===== config.mk =====
export PLATFORM = ihp-sg13g2
export DESIGN_NAME = decode_regfile_scoreboard
export DESIGN_NICKNAME = d
export VERILOG_FILES = /design/src/rtl/decode_regfile_scoreboard.sv
export SDC_FILE = /design/constraint.sdc
export NUM_CORES = 2
export LEC_CHECK = 0
export ABC_AREA = 1
export BUFFER_PORTS_ARGS = -buffer_cell sg13g2_buf_2
export CAP_MARGIN = 10
export CORE_MARGIN = 22
export CORE_UTILIZATION = 30
export DETAILED_ROUTE_END_ITERATION = 8
export PLACE_DENSITY_LB_ADDON = 0.05
export SLEW_MARGIN = 15
export SYNTH_ARGS = -nofsm -noshare
export SYNTH_HDL_FRONTEND = slang
export SYNTH_SLANG_ARGS = --single-unit

===== constraint.sdc =====
create_clock -name clk -period 4.8 [get_ports clk]
set_clock_uncertainty 0.05 [all_clocks]
set_input_delay 1.2 -clock clk [delete_from_list [all_inputs] [get_ports clk]]
set_output_delay 1.2 -clock clk [all_outputs]
set_load 0.02 [all_outputs]

===== src/rtl/decode_regfile_scoreboard.sv =====
// decode_regfile_scoreboard: register file with write bypass and a pending-write scoreboard for decode hazard stalls
//   clk, reset (async active-low)
//   raddr/ruse -> rdata : RPORTS combinational read ports, bypassed from same-cycle writebacks
//   we/waddr/wdata      : WPORTS writeback ports, highest index wins on address collision
//   issue/issue_we/issue_dest : marks the destination pending when the instruction leaves decode
//   flush               : clears all pending bits
//   stall               : RAW on a used source or WAW on the destination
//   pending             : scoreboard, one bit per register
module decode_regfile_scoreboard #(
  parameter int RPORTS   = 2,
  parameter int WPORTS   = 1,
  parameter int ADDR     = 5,
  parameter int WIDTH    = 32,
  parameter int ZERO_REG = 1
) (
  input  logic                           clk,
  input  logic                           reset,
  input  logic [RPORTS-1:0][ADDR-1:0]    raddr,
  input  logic [RPORTS-1:0]              ruse,
  output logic [RPORTS-1:0][WIDTH-1:0]   rdata,
  input  logic [WPORTS-1:0]              we,
  input  logic [WPORTS-1:0][ADDR-1:0]    waddr,
  input  logic [WPORTS-1:0][WIDTH-1:0]   wdata,
  input  logic                           issue,
  input  logic                           issue_we,
  input  logic [ADDR-1:0]                issue_dest,
  input  logic                           flush,
  output logic                           stall,
  output logic [2**ADDR-1:0]             pending
);
  localparam int N = 2**ADDR;
  localparam bit ZR = ZERO_REG != 0;
  logic [N-1:0][WIDTH-1:0] regs;
  logic [N-1:0]            wb_hit;
  logic [N-1:0]            pend_nxt;
  always_comb begin
    wb_hit = '0;
    for (int w = 0; w < WPORTS; w++)
      if (we[w]) wb_hit[waddr[w]] = 1'b1;
  end
  // later ports override earlier ones so the highest-index write is forwarded
  always_comb begin
    rdata = '0;
    for (int p = 0; p < RPORTS; p++) begin
      rdata[p] = regs[raddr[p]];
      for (int w = 0; w < WPORTS; w++)
        if (we[w] && waddr[w] == raddr[p]) rdata[p] = wdata[w];
      if (!reset || (ZR && raddr[p] == '0)) rdata[p] = '0;
    end
  end
  // a same-cycle writeback to the register resolves the hazard, so it does not stall
  always_comb begin
    stall = issue_we && pending[issue_dest] && !wb_hit[issue_dest];
    for (int p = 0; p < RPORTS; p++)
      if (ruse[p] && pending[raddr[p]] && !wb_hit[raddr[p]]) stall = 1'b1;
  end
  // set after clear: the issuing instruction is the newest producer
  always_comb begin
    pend_nxt = pending & ~wb_hit;
    if (issue && issue_we && !stall && !(ZR && issue_dest == '0)) pend_nxt[issue_dest] = 1'b1;
    if (flush) pend_nxt = '0;
  end
  always_ff @(posedge clk or negedge reset) begin
    if (!reset) begin
      regs    <= '0;
      pending <= '0;
    end else begin
      pending <= pend_nxt;
      for (int w = 0; w < WPORTS; w++)
        if (we[w] && !(ZR && waddr[w] == '0)) regs[waddr[w]] <= wdata[w];
    end
  end
endmodule


==> Word level (Yosys, flattened, before mapping) <==
Cells that the tools add are included.
{ "classes": {"n_lt_le_gt_ge": 6, "eq_ne": 2, "mux": 32, "n_bitwise": 3, "n_reduce_logical": 27} }
{ "op_table": {"columns": ["operator", "n"], "rows": [
  ["$bwmux W1024", 1],
  ["$bmux W32 S5", 2],
  ["$mux W32", 10],
  ["$demux W32 S5", 1],
  ["$and A32 B32 Y32", 1],
  ["$not A32 Y32", 1],
  ["$or A32 B32 Y32", 1],
  ["$bmux W1 S5", 6],
  ["$lt A5 B6 Y1 const B", 4],
  ["$logic_not A5 Y1", 4],
  ["$logic_and A1 B1 Y1", 14],
  ["$demux W1 S5", 2],
  ["$eq A5 B5 Y1", 2],
  ["$ge A5 B1 Y1 const B", 2],
  ["$mux W1", 10],
  ["$logic_not A1 Y1", 7],
  ["$logic_or A1 B1 Y1", 2]
]} }
{ "word_totals": {"reg_bits": 1056, "inputBits": 60, "out_inout_bits": 97} }

==> Logic depth before layout (Yosys ltp) <==
{ "depth": {"depth_word": 16, "depth_mapped": 21, "mapped_depth_nobuf": 15} }

==> Worst setup path after synthesis <==
No wires, ideal clock.
{ "synth_path": {"kind": "input to output", "from": "input waddr[0] (netlist bit)", "to": "output rdata[35] (netlist bit)", "t_arrival_ns": 2.412, "setup_slack_ns": 1.138, "stages": 18, "path_buffers": 5, "cell_sequence": "buf_4 -> nor3_1 -> buf_4 -> nand2_1 -> buf_4 -> nor2_1 -> nor2_1 -> nand2_1 -> nand2_1 -> nand2_1 -> nor2b_1 -> nand2_1 -> nand2_2 -> buf_8 -> inv_2 -> buf_8 -> o21ai_1 -> a21oi_1"} }
{ "synth_lines": {"columns": ["element", "line_no", "text"], "rows": [
  ["from (decl)", "22", "input logic [WPORTS-1:0][ADDR-1:0] waddr,"],
  ["to (decl)", "20", "output logic [RPORTS-1:0][WIDTH-1:0] rdata,"]
]} }

==> summary.md <==
| Metric | Value |
|---|---|
| Result of the run | `complete, but fails checks` |
| Violations in the final reports | `fanout limit` |
| Post-synthesis compound-gate area fraction | `0.272` |
| Post-route clock period utilization | `0.969` |
| Wirelength per Cell | `49.2 um` |
| Largest area contributor in the synthesized netlist | `dfrbpq_1` |
| Top-level I/O count | `157` |
| Worst-margin pin slew | `619 ps` |
| Overall die width | `640 um` |
| Die H | `640 um` |
| Violation count after the first detailed-routing iteration | `4411` |
| Clk Tree Root Cell | `buf_16` |
| FF-to-FF path depth | `15` |
| Area fraction in and, or, nand and nor cells after synthesis | `0.156` |
| Achievable frequency | `0.215 GHz` |
| Hold Crit Class | `register to register` |
| Pwr per Cell Area | `217 nW/um^2` |
| Final design instance area without fill | `120000 um^2` |
| Post-Syn Nets | `7591` |
| Sum of routed wire length over all layers | `414000 um` |
| Cell Area, Synth | `106000 um^2` |
| Global route overflow | `0` |
| Wire length of the first global-routing pass | `559000 um` |
| Vias post-DR | `60300` |
| Half-perimeter wire length of the detailed placement result | `325000 um` |
| Crit path arrival time | `3400 ps` |
| Post-route setup TNS | `0 ps` |
| Final weighted congestion of routability-driven global placement | `0.501` |
| Unrepaired setup endpoints after global routing | `yes` |
| Reg area | `50200 um^2` |
| Die outline area | `409000 um^2` |
| Fillers | `23700` |
| Total global routing track utilization | `0.127` |
| Total cell area at the placement stage | `112000 um^2` |
| Antenna-violating nets left | `0` |
| Via count of the first global-routing pass | `59200` |
| Kind of start point of the critical path | `input pin` |
| Clock transition at path regs | `20 ps` |
| Number of endpoints failing setup at the final stage | `0` |
| Post-CTS repair timing setup buffer count | `0` |
| Most frequent standard cell in the layout excluding fill and tap cells | `o21ai_1` |
| Number of iterations in the first detailed-routing pass | `7` |
| Total length of routed Metal3 wires | `202000 um` |
| Distinct cell type count of the synthesized netlist | `30` |
| Later-pin clock latency in the skew report | `440 ps` |
| Sum of Metal4 wire segment lengths after detailed routing | `18400 um` |
| Critical path capture point type | `output port` |
| Critical path data required time | `3550 ps` |
| Share of the synthesized area in the top cell type | `0.471` |
| Most used cells in the layout excluding fill and tap cells | `o21ai_1, nand2_1, buf_1, dfrbpq_1, a21oi_1` |
| Xor and xnor fraction of the mapped netlist area | `0.000409` |
| CTS tree | `done` |
| Number of cells on the worst hold path | `2` |
| Routed via count divided by cell count | `7.17` |
| Mean cell area of the mapped netlist | `14.1 um^2` |
| Biggest fanout along the worst timing path | `8` |
| Number of tap cells inserted | `0` |
| Synth Warn # | `1` |
| Critical path start-end classification | `input pin to output port` |
| DRC viols | `0` |
| Final period demand of the worst path | `4650 ps` |
| Max-fanout violation count | `2` |
| CTS sink count | `1024` |
| Main combinational cell family by area after synthesis | `compound AO/OA/AOI/OAI gates` |
| Share of cell area taken by muxes after synthesis | `0.00443` |
| Slew headroom | `0.753` |
| Number of nets in the layout | `8466` |
| Hold-fix buffers at CTS | `0` |
| Number of levels the H-tree was split into | `5` |
| Area contributors post-synth | `dfrbpq_1, o21ai_1, nand2_1` |
| Pin count of the biggest net entering global routing | `17` |
| Number of CTS-inserted buffers | `177` |
| Share of synthesized area occupied by flip-flops and latches | `0.471` |
| Number of endpoints with negative hold slack in the final report | `0` |
| Number of antenna violations at the first check in global routing | `16` |
| Lkg Pwr | `15100 nW` |
| Synthesized netlist cell count | `7531` |
| Cell Rows | `157` |
| Max-slew violation count | `0` |
| Share of post-route cells with drive strength above 1 | `0.0723` |
| Hold Worst Slack | `235 ps` |
| Floorplan core area | `353000 um^2` |
| Total power consumption of the routed design | `0.0259 W` |
| Count of input and output buffers | `156` |
| Initial Util | `0.301` |
| Syn-to-layout area delta | `12.5%` |
| Area of the multi-input gates | `46100 um^2` |
| Metal2 Wirelength | `193000 um` |
| Peak supply drop | `13.1 mV` |
| Max-cap violation count | `0` |
| Number of register bits inferred by synthesis | `1024` |
| Maximum root-to-sink buffer count | `4` |
[Yosys cell counts, drive strengths merged]
cell    instances
nor2          160
o21ai        1657
mux2           26
nor2b          12
a21oi         874
nand3b         40
xor2            3
buf           849
inv           508
nand3         357
nand2b         38
nand4         113
a221oi         19
and2           21
nor3           17
nand2        1311
a22oi         346
dfrbpq       1024
a21o          156
[area by class of cell]
class / count / share of cell area
Clock buffer: 177 / 0.0670
Multi-Input combinational cell: 5150 / 0.385
Antenna cell: 9 / 0.000409
Inverter: 508 / 0.0236
Timing Repair Buffer: 1545 / 0.105
Sequential cell: 1024 / 0.419
[stage by stage]
step,setup slack [ps],std cells,util
floorplan,1140,7531,-
global placement,-123,8227,0.316
detailed placement,-128,8227,0.316
CTS,30.9,8404,0.339
global route,-5.49,8408,0.339
finish,146,8413,0.339
[worst paths after layout]
path | slack (ps) | startpoint | to
setup / recovery | 150 | raddr[5] | rdata[32]
hold / removal | 240 | regs[866] | regs[866]
setup reg to reg | 2630 | pending[7] | pending[8]
hold reg to reg | 240 | regs[866] | regs[866]
max in group asynchronous | 1290 | reset | regs[918]
min in group asynchronous | 1260 | reset | pending[2]
[registers in the layout, summed over array words and instances (netlist names)]
register  count
regs        992
pending      32
[kinds of logic after synthesis]
| kind of cell | count (synthesis) |
|---|---|
| AO/OA/AOI/OAI | 3052 |
| XOR/XNOR | 3 |
| buffers and inverters | 1357 |
| flip-flops | 1024 |
| multiplexers | 26 |
| AND/OR/NAND/NOR | 2069 |
[critical path: stages]
cell,delay [ps]
buf_2,160
inv_4,90
nor2_1,130
buf_1,190
buf_2,180
a21oi_1,90
nand2_1,60
nand2_1,50
nand2_1,40
nor2_1,40
nand2_1,50
nand2_2,140
inv_2,180
buf_1,180
o21ai_1,80
a21oi_1,330
buf_2,210
[where the power goes]
group          internal [W]  switching [W]  total [W]
clock               0.00538        0.00302    0.00841
combinational       0.00109        0.00207    0.00316
sequential           0.0136       0.000767     0.0144
total                0.0201        0.00586     0.0259
[routing by layer]
layer / share of wire / up-vias / track usage
Metal5: 0.00079 / - / 0
Metal4: 0.044 / 40 / 0.00528
Metal3: 0.49 / 1988 / 0.226
Metal2: 0.47 / 29900 / 0.281
Metal1: - / 28400 / -
[repair_timing]
item / CTS / global route
gates cloned: 0 / 0
pin swaps: 0 / 4
setup endpoints to repair: 7 / 4
gates resized for setup: 6 / 9
No activity file was read; power rests on OpenSTA's default activity.
